--- src/rtl/fetch_unit.sv ---
// fetch_unit: F stage PC register with prioritized redirects and AdEL fetch checking
module fetch_unit #(
  parameter logic [31:0] RESET_PC   = 32'h0000_3000,
  parameter logic [31:0] HANDLER_PC = 32'h0000_4180,
  parameter logic [31:0] TEXT_LO    = 32'h0000_3000,
  parameter logic [31:0] TEXT_HI    = 32'h0000_6FFC,
  parameter logic [4:0]  EXC_ADEL   = 5'd4
) (
  input  logic        clk,
  input  logic        rst,
  input  logic        en,
  input  logic        exc_req,
  input  logic        eret_req,
  input  logic [31:0] epc,
  input  logic        br_take,
  input  logic [31:0] br_target,
  input  logic        d_is_branch,
  output logic [31:0] im_addr,
  input  logic [31:0] im_rdata,
  output logic [31:0] instr_o,
  output logic [31:0] pc8_o,
  output logic [31:0] cause_o,
  output logic [31:0] pc_o
);
  logic [31:0] pc;
  logic        bd_q;
  logic        adel;
  always_ff @(posedge clk) begin
    if (rst) begin
      pc   <= RESET_PC;
      bd_q <= 1'b0;
    end else if (exc_req || eret_req) begin
      pc   <= exc_req ? HANDLER_PC : epc;
      bd_q <= 1'b0;
    end else if (en) begin
      pc   <= br_take ? br_target : pc + 32'd4;
      bd_q <= d_is_branch;
    end
  end
  always_comb begin
    adel    = (pc[1:0] != 2'b00) || (pc < TEXT_LO) || (pc > TEXT_HI);
    instr_o = adel ? 32'h0 : im_rdata;
    cause_o = {bd_q, 24'b0, adel ? EXC_ADEL : 5'd0, 2'b00};
    pc8_o   = pc + 32'd8;
    im_addr = pc;
    pc_o    = pc;
  end
endmodule

--- config.mk ---
export PLATFORM = ihp-sg13g2
export DESIGN_NAME = fetch_unit
export DESIGN_NICKNAME = d
export VERILOG_FILES = /design/src/rtl/fetch_unit.sv
export SDC_FILE = /design/constraint.sdc
export NUM_CORES = 1
export LEC_CHECK = 0
export BUFFER_PORTS_ARGS = -buffer_cell sg13g2_buf_1
export CELL_PAD_IN_SITES_DETAIL_PLACEMENT = 1
export CELL_PAD_IN_SITES_GLOBAL_PLACEMENT = 1
export CORE_AREA = 20 20 173 176
export DETAILED_ROUTE_END_ITERATION = 10
export DIE_AREA = 0 0 193 196
export PLACE_DENSITY = 0.81
export SYNTH_ARGS = -nofsm -noshare
export SYNTH_HDL_FRONTEND = slang
export SYNTH_SLANG_ARGS = --single-unit
export TNS_END_PERCENT = 100
--- constraint.sdc ---
create_clock -name clk -period 1.5 [get_ports clk]
set_clock_uncertainty 0.1 [all_clocks]
set_input_delay 0.15 -clock clk [delete_from_list [all_inputs] [get_ports clk]]
set_output_delay 0.15 -clock clk [all_outputs]
set_load 0.01 [all_outputs]
======== Word level (Yosys, flattened, before mapping) ========
Index checks and enable logic that the tools add are counted.
storage, ports and cells
  bits of input ports ..................... 103
  output and inout bits ................... 160
  word-level logic and storage cells ...... 18
  flip-flop bits (word level) ............. 33
operators by class
  reduce and logical (&&, ||, !) cells .... 6
  multiplexer cells ....................... 6
  $lt $le $gt $ge ......................... 2
  add/sub/neg operators ................... 2
operator list
  kind                                                  number
  two-way mux 32 bit                                    5
  adder 32 x 3 -> 32 bit, second input constant         1
  adder 32 x 4 -> 32 bit, second input constant         1
  > comparator 32 x 15 -> 1 bit, second input constant  1
  < comparator 32 x 14 -> 1 bit, second input constant  1
  nonzero test 2 bit                                    2
  logical OR 1 bit                                      3
  two-way mux 3 bit                                     1
  OR reduction 2 bit                                    1

======== Depth between registers and ports, before layout ========
Gate-level depths: netlist of the first run.
  word-level depth ........................ 4
  mapped depth ............................ 9
  mapped depth without buffers ............ 5

======== Least setup slack after synthesis of the first run ========
OpenSTA, ideal clock, no wires.
  path type ............................... register to register
  start ................................... register pc[5] (netlist: im_addr[5])
  end ..................................... register pc[31] (netlist: im_addr[31])
  clock period less this slack ............ 1.482 ns
  stages on the path, launching flop included .. 8
  arrival ................................. 1.244 ns
  required time ........................... 1.262 ns
  slack ................................... 0.018 ns
  setup time .............................. 0.138 ns
  buffers on the path ..................... 2
  cells stage by stage .................... dfrbpq_1 > buf_8 > nand4_1 > buf_4 > nor4_2 > nand4_1 > mux2_1 > a221oi_1
between the ends
  word-level cells in the longest chain between the ends .. 4
ends and longest elaborated chain
  element                 RTL line  text
  from (decl)             25        logic [31:0] pc;
  from (signal assigned)  33        pc <= exc_req ? HANDLER_PC : epc;
  from (signal assigned)  36        pc <= br_take ? br_target : pc + 32'd4;
  adder 32 x 3 -> 32 bit  36
  two-way mux 32 bit      36
  two-way mux 32 bit      35        end else if (en) begin
  two-way mux 32 bit      32        end else if (exc_req || eret_req) begin
No other way between the ends. The select of a mux whose other input is x is not followed.
A chain may end at the register's enable or synchronous reset.

======== Worst setup path after layout of the first run ========
  start ................................... register pc[3] (netlist: im_addr[3])
  end ..................................... output pc8_o[29]
between the ends
  word-level cells in the longest chain between the ends .. 1
ends and longest elaborated chain
  element                 RTL line  text
  adder 32 x 4 -> 32 bit  44        pc8_o = pc + 32'd8;
  to (decl)               21        output logic [31:0] pc8_o,
No other way between the ends.

==> results by group, run 1 <==
Run status
  • Status: complete, but fails checks
  • Failing checks: negative setup slack

Clocking
  • CTS Root Cell: buf_8
  • Total CTS buffers: 9
  • Worst-path clk slew: ~0.03 ns
  • CTS tree: built
  • Worst skew pair latency: 0.17 ns
  • Clock buffer depth: 2
  • Clock Sinks: 33
  • CTS HTree Levels: 3
  • Hold Buf Count CTS: 0

Die
  • Area of the die: 37800 um^2
  • Initial Util: 28.8%
  • Die height: between 150 and 200 um
  • TAP cells: 0
  • I/O pins: around 260
  • Die width: between 150 and 200 um
  • Row cnt: 40
  • Core area: 23100 um^2

Cells and area
  • Area grow syn2layout: 46.1%
  • Fillers: around 1800
  • Post-layout nets: between 900 and 1000
  • Most frequent cells in the layout: buf_1 (276), buf_2 (78), o21ai_1 (41)
  • Antenna cells: 0
  • Non-filler cells, final: about 890
  • Layout cell share with drive strength beyond 1: 16.9%
  • Core Util, Final: 42.0%
  • Most common cell after layout, fill and taps aside: buf_1

Route
  • Routed WL: around 29000 um
  • Metal4 routed wirelength: 1120 um
  • WL Metal3: about 13000 um
  • 1st-iter DRT viols: roughly 280
  • DR WL/cell: 32.1 um
  • Via count: 5006
  • Vias per Instance: 5.62
  • ANT nets after route: 0
  • Top routing layer used: Metal4
  • DRT Pass-1 Iters: 4
  • Drc violations: 0
  • Metal2 WL: between 10000 and 15000 um

Place
  • DP HPWL: roughly 23000 um
  • RD Place Congestion: around 0.58
  • Cell count after placement: about 840
  • Post-Place Worst Slack: -0.0723 ns
  • # port buffers: between 200 and 250

Yosys
  • Top_reg_cell synth: dfrbpq_1
  • Average size of a mapped cell: approximately 12 um^2
  • Cell Area, Synth: between 6000 and 7000 um^2
  • Cells after synthesis: approximately 560
  • FF+latch count, synth: 33
  • Main area contributors after synthesis: dfrbpq_1 (24%), buf_1 (12%), xnor2_1 (5.9%)
  • Ys Warns: 1
  • Top cell type's share of synthesized area: 24.4%
  • Synth cell types: 32
  • Sequential share of the synthesized area: about a quarter
  • Leading area contributor after synthesis: dfrbpq_1

Timing
  • Slew headroom: 86.9%
  • Max frequency: 612 MHz
  • Final setup vio count: 50
  • Setup WS post-layout: -0.134 ns
  • Period Utilization, post-route: 109%
  • Tightest Pin Transition: about 0.33 ns
  • Hold Fails Final Rpt: 0
  • Setup TNS Final: -2.98 ns
  • Final slew viol count: 0
  • Max-fanout violation count: 0
  • RSZ-0062 raised after global routing: true
  • Period minus WS final: between 1.5 and 2 ns

GRT
  • Vias in the first global route: between 5000 and 6000
  • Initial antenna violation count: 0
  • First-pass GRT wire length: ~40000 um
  • Largest net degree at the start of global routing: 9
  • GR Util All Layers: under 10%
  • Gr ovfl total: 0

Power
  • Tot Pwr: approximately 2700 uW
  • PwrDens: around 280 nW/um^2
  • Leakage: 0.789 uW
  • Max VDD drop: around 7700 uV

Critical path
  • Crit start category: register
  • Crit path capture type: primary output
  • Critical Path AT: between 1 and 1.5 ns
  • Reg2reg setup slack: -0.09 ns
  • Worst Path Required: 1.25 ns
  • Worst-path maximum fanout: 5
  • Setup CP Type: register to primary output

Min path
  • Hold WC Path Type: input port to register

Flow run
  • Max-Cap Viols: 0
critical path: stages, from the launching register on:
cell and delay, ns:
dfrbpq_2 0.19, nand4_1 0.13, buf_4 0.13, or4_1 0.27
buf_8 0.11, nor4_2 0.15, xnor2_1 0.12, buf_2 0.10
stage by stage:
stage	area, um^2	hold WS, ns
6_report	9700	0.0724
5_1_grt	9700	0.0676
3_5_place_dp	8630	0.248
4_1_cts	9120	0.0666
2_1_floorplan	7080	0.162
3_3_place_gp	8630	0.243
layer usage:
layer   track usage (%)  up-vias
Metal1                -     2492
Metal2             22.4     2362
Metal3             15.4      152
Metal4            0.209        0
Metal5                0        -
area by class of cell:
cell class | count | area, um^2 | area share (%)
timing repair buffer | 378 | 3230 | 33.3
clock buffer | 9 | 212 | 2.19
multi-input combinational | 368 | 3940 | 40.7
sequential | 33 | 1630 | 16.9
tie | 63 | 457 | 4.71
clock inverter | 7 | 38.1 | 0.393
inverter | 33 | 181 | 1.87
report_power, final:
| group | internal (uW) | total, uW | switching (uW) |
|---|---|---|---|
| clock network | 454 | 749 | 294 |
| logic | 281 | 685 | 403 |
| registers | 1250 | 1280 | 28.0 |
| total | 1980 | 2710 | 725 |
worst paths after layout:
check | from | end | cells after the start
min | epc[2] | im_addr[2]$_SDFFE_PP0P_ | 3
min reg2reg | im_addr[11]$_SDFFE_PP0P_ | im_addr[11]$_SDFFE_PP0P_ | 2
max reg2reg | im_addr[3]$_SDFFE_PP0P_ | im_addr[29]$_SDFFE_PP0P_ | 8
max | im_addr[3]$_SDFFE_PP0P_ | pc8_o[29] | 7
flip-flops by register name (all words and copies together) (netlist names):
signal	count
bd_q	1
im_addr	32
cell families (layout without fill, tap and decap cells):
kind of cell	count (synthesis)	count (layout)	synth area share, %
AO/OA/AOI/OAI	124	124	19.8
XOR/XNOR	31	31	6.78
buffers and inverters	158	427	18.3
flip-flops	33	33	24.4
multiplexers	4	4	1.09
other	2	63	0.219
AND/OR/NAND/NOR	209	209	29.5
cells in the mapped netlist (all sizes together) (5+ instances only):
cell	instances
nor4	17
nor2	27
a21oi	35
buf	125
and4	5
and2	39
inv	33
nand2	34
or2	12
nor3	19
xnor2	27
dfrbpq	33
nand3	18
o21ai	41
a22oi	14
a221oi	24
nand2b	8
a21o	10
nand4	16
timing repair:
action	CTS	global route
gates resized for setup	42	97
pin swaps	22	67
setup buffers	16	21
endpoints found under the setup margin	60	73
(Power assumes the default switching activity.)
==> inputs of run 2 (changes only) <==
==> config.mk (replaced) <==
export PLATFORM = ihp-sg13g2
export DESIGN_NAME = fetch_unit
export DESIGN_NICKNAME = d
export VERILOG_FILES = /design/src/rtl/fetch_unit.sv
export SDC_FILE = /design/constraint.sdc
export NUM_CORES = 1
export LEC_CHECK = 0
export CELL_PAD_IN_SITES_DETAIL_PLACEMENT = 1
export CELL_PAD_IN_SITES_GLOBAL_PLACEMENT = 1
export CORE_AREA = 20 20 149 152
export DETAILED_ROUTE_END_ITERATION = 10
export DIE_AREA = 0 0 169 172
export DONT_BUFFER_PORTS = 1
export PLACE_DENSITY = 0.81
export SKIP_CTS_REPAIR_TIMING = 1
export SYNTH_ARGS = -nofsm -noshare
export SYNTH_HDL_FRONTEND = slang
export SYNTH_SLANG_ARGS = --single-unit
export TNS_END_PERCENT = 100
==> run 2 against run 1 <==
The run ends with negative hold slack, max-fanout violations, negative setup slack unresolved; flip-flop and latch count unchanged; die area fell by 23%; routed wire length decreased by 13%.
==> results by group, run 2 (synthesis results as in run 1) <==
Route
  • Vias per Instance: 6.48 (was 5.62)
  • DR WL/cell: 37.3 um (was 32.1 um)
  • ANT nets after route: 0 (unchanged)
  • Routed WL: 25000 um (was 28600 um)
  • Drc violations: 0 (unchanged)
  • 1st-iter DRT viols: 257 (was 278)
  • Via count: 4339 (was 5006)
  • Metal2 WL: 12300 um (was 14300 um)
  • WL Metal3: 11500 um (was 13200 um)
  • DRT Pass-1 Iters: 4 (unchanged)
  • Metal4 routed wirelength: 1120 um (about the same)

Clocking
  • Clock buffer depth: 2 (unchanged)
  • CTS Root Cell: buf_4 (was buf_8)
  • Total CTS buffers: 9 (unchanged)
  • Worst-path clk slew: 0.05 ns (was 0.03 ns)
  • Worst skew pair latency: 0.23 ns (was 0.17 ns)
  • CTS tree: built (unchanged)
  • CTS HTree Levels: 3 (unchanged)
  • Clock Sinks: 33 (unchanged)

Cells and area
  • Most frequent cells in the layout: buf_1 (87), o21ai_1 (41), inv_1 (39) (was buf_1 (276), buf_2 (78), o21ai_1 (41))
  • Fillers: 1254 (was 1808)
  • Core Util, Final: 49.0% (was 42.0%)
  • Antenna cells: 0 (unchanged)
  • Most common cell after layout, fill and taps aside: buf_1 (unchanged)
  • Largest register FFs: 32 (unchanged)
  • Post-layout nets: 768 (was 989)
  • Area grow syn2layout: 21.9% (was 46.1%)
  • Layout cell share with drive strength beyond 1: 19.1% (was 16.9%)

Critical path
  • Worst Path Required: 1.25 ns (about the same)
  • Crit start category: register (unchanged)
  • FF-to-FF End: im_addr[30]$_SDFFE_PP0P_ (was im_addr[29]$_SDFFE_PP0P_)
  • Worst reg2reg path depth: 8 (unchanged)
  • FF-to-FF Start: im_addr[3]$_SDFFE_PP0P_ (unchanged)
  • Worst-path maximum fanout: 6 (was 5)
  • Setup CP Type: register to primary output (unchanged)
  • Crit path capture type: primary output (unchanged)
  • Reg2reg setup slack: -0.13 ns (was -0.09 ns)
  • Critical Path AT: 1.50 ns (was 1.38 ns)

Die
  • Die height: 172 um (was 196 um)
  • I/O pins: 263 (unchanged)
  • Initial Util: 40.2% (was 28.8%)
  • Die width: 169 um (was 193 um)
  • Core area: 16500 um^2 (was 23100 um^2)
  • TAP cells: 0 (unchanged)
  • Area of the die: 29100 um^2 (was 37800 um^2)
  • Row cnt: 34 (was 40)

Timing
  • Hold Fails Final Rpt: 1 (was 0)
  • Period minus WS final: 1.75 ns (was 1.63 ns)
  • Period Utilization, post-route: 117% (was 109%)
  • Max frequency: 571 MHz (was 612 MHz)
  • WHS: -0.000464 ns (was 0.0724 ns)
  • RSZ-0062 raised after global routing: true (unchanged)
  • Max-fanout violation count: 1 (was 0)
  • Setup WS post-layout: -0.250 ns (was -0.134 ns)
  • Tightest Pin Transition: 0.542 ns (was 0.329 ns)
  • Final setup vio count: 66 (was 50)
  • Slew headroom: 78.4% (was 86.9%)
  • Final slew viol count: 0 (unchanged)

Run status
  • Failing checks: negative hold slack, max-fanout violations, negative setup slack (was negative setup slack)
  • Status: complete, but fails checks (unchanged)

Power
  • Sequential group share of total power: 54.5% (was 47.1%)
  • Int Pwr: 1690 uW (was 1980 uW)
  • Gate power share: 24.1% (was 25.3%)
  • PwrDens: 287 nW/um^2 (was 279 nW/um^2)
  • Tot Pwr: 2320 uW (was 2710 uW)
  • Switching power: 626 uW (was 725 uW)
  • Switching power share of the total: 27.0% (was 26.8%)
  • Max VDD drop: 4040 uV (was 7720 uV)
  • Clock power share: 21.4% (was 27.6%)
  • Leakage: 0.494 uW (was 0.789 uW)

Place
  • DP HPWL: 19700 um (was 23200 um)
  • RD Place Congestion: 0.645 (was 0.576)
  • Post-Place Worst Slack: -0.0973 ns (was -0.0723 ns)
  • # port buffers: 0 (was 232)

Flow run
  • Max-Cap Viols: 0 (unchanged)

GRT
  • Initial antenna violation count: 0 (unchanged)
  • Largest net degree at the start of global routing: 26 (was 9)
  • Vias in the first global route: 4143 (was 5087)
  • GR Util All Layers: 10.5% (was 9.34%)
  • First-pass GRT wire length: 33300 um (was 39600 um)
  • Gr ovfl total: 0 (unchanged)

Min path
  • WHS Endpoint: im_addr[7]$_SDFFE_PP0P_ (was im_addr[2]$_SDFFE_PP0P_)
  • Hold_sp: br_take (was epc[2])
  • Hold depth: 2 (was 3)
  • Hold WC Path Type: input port to register (unchanged)
==> run 2: cell types whose count changed in the layout (fill, tap and decap cells not counted), sizes merged <==
cell,delta
buf,-236
dlygate4sd3,+15
==> run 2: worst max-delay path by stage <==
stage,start,end,slack (ns),depth (start not counted)
after global routing,im_addr[25]$_SDFFE_PP0P_,instr_o[15],-0.37,8
after CTS,im_addr[25]$_SDFFE_PP0P_,instr_o[22],-0.36,8
after floorplan,im_addr[5]$_SDFFE_PP0P_,im_addr[31]$_SDFFE_PP0P_,0.02,7
after detailed placement,im_addr[25]$_SDFFE_PP0P_,instr_o[22],-0.1,8
final,im_addr[23]$_SDFFE_PP0P_,instr_o[15],-0.25,8
after global placement,im_addr[25]$_SDFFE_PP0P_,instr_o[29],-0.06,8
==> run 2: power groups by stage <==
stage / Combinational [uW] / Sequential (uW) / Clock [uW]
after CTS: 457 / 1260 / 507
after detailed placement: 455 / 1270 / 0
final: 559 / 1270 / 496
after global routing: 610 / 1270 / 551
after floorplan: 355 / 1280 / 0
after global placement: 441 / 1270 / 0
==> run 2: layout make-up <==
type / instances / area (um^2) / share of cell area [%]
clock buffer: 9 / 131 / 1.61
clock inverter: 7 / 38.1 / 0.471
inverter: 33 / 192 / 2.38
multi-input combinational: 368 / 3990 / 49.3
sequential: 33 / 1630 / 20.1
tie: 63 / 457 / 5.65
timing repair buffer: 157 / 1660 / 20.5
==> run 2: through the flow <==
step	TNS, ns	instances	cell area (um^2)	hold WS (ns)
finish	-9.29	670	8090	-0.000464
global route	-16.47	670	8090	-0.0143
CTS	-12.45	628	7180	-0.115
detailed placement	-1.17	612	7010	0.140
global placement	-0.742	612	7010	0.137
floorplan	0	622	7080	0.162
==> run 2: routing by layer <==
layer   share of wire, %  up-vias  track usage, %
Metal1                 -     2039               -
Metal2                49     2115            26.0
Metal3                46      183            17.3
Metal4               4.5        2          0.0161
Metal5             0.040        -               0
==> run 2: critical path, cell delays in order (launching register included) <==
cell and delay, ns:
dfrbpq_1 0.21, nor4_2 0.14, nand2_1 0.11, nor4_2 0.19, and4_2 0.24, buf_8 0.10
buf_16 0.07, buf_1 0.08, and2_2 0.13
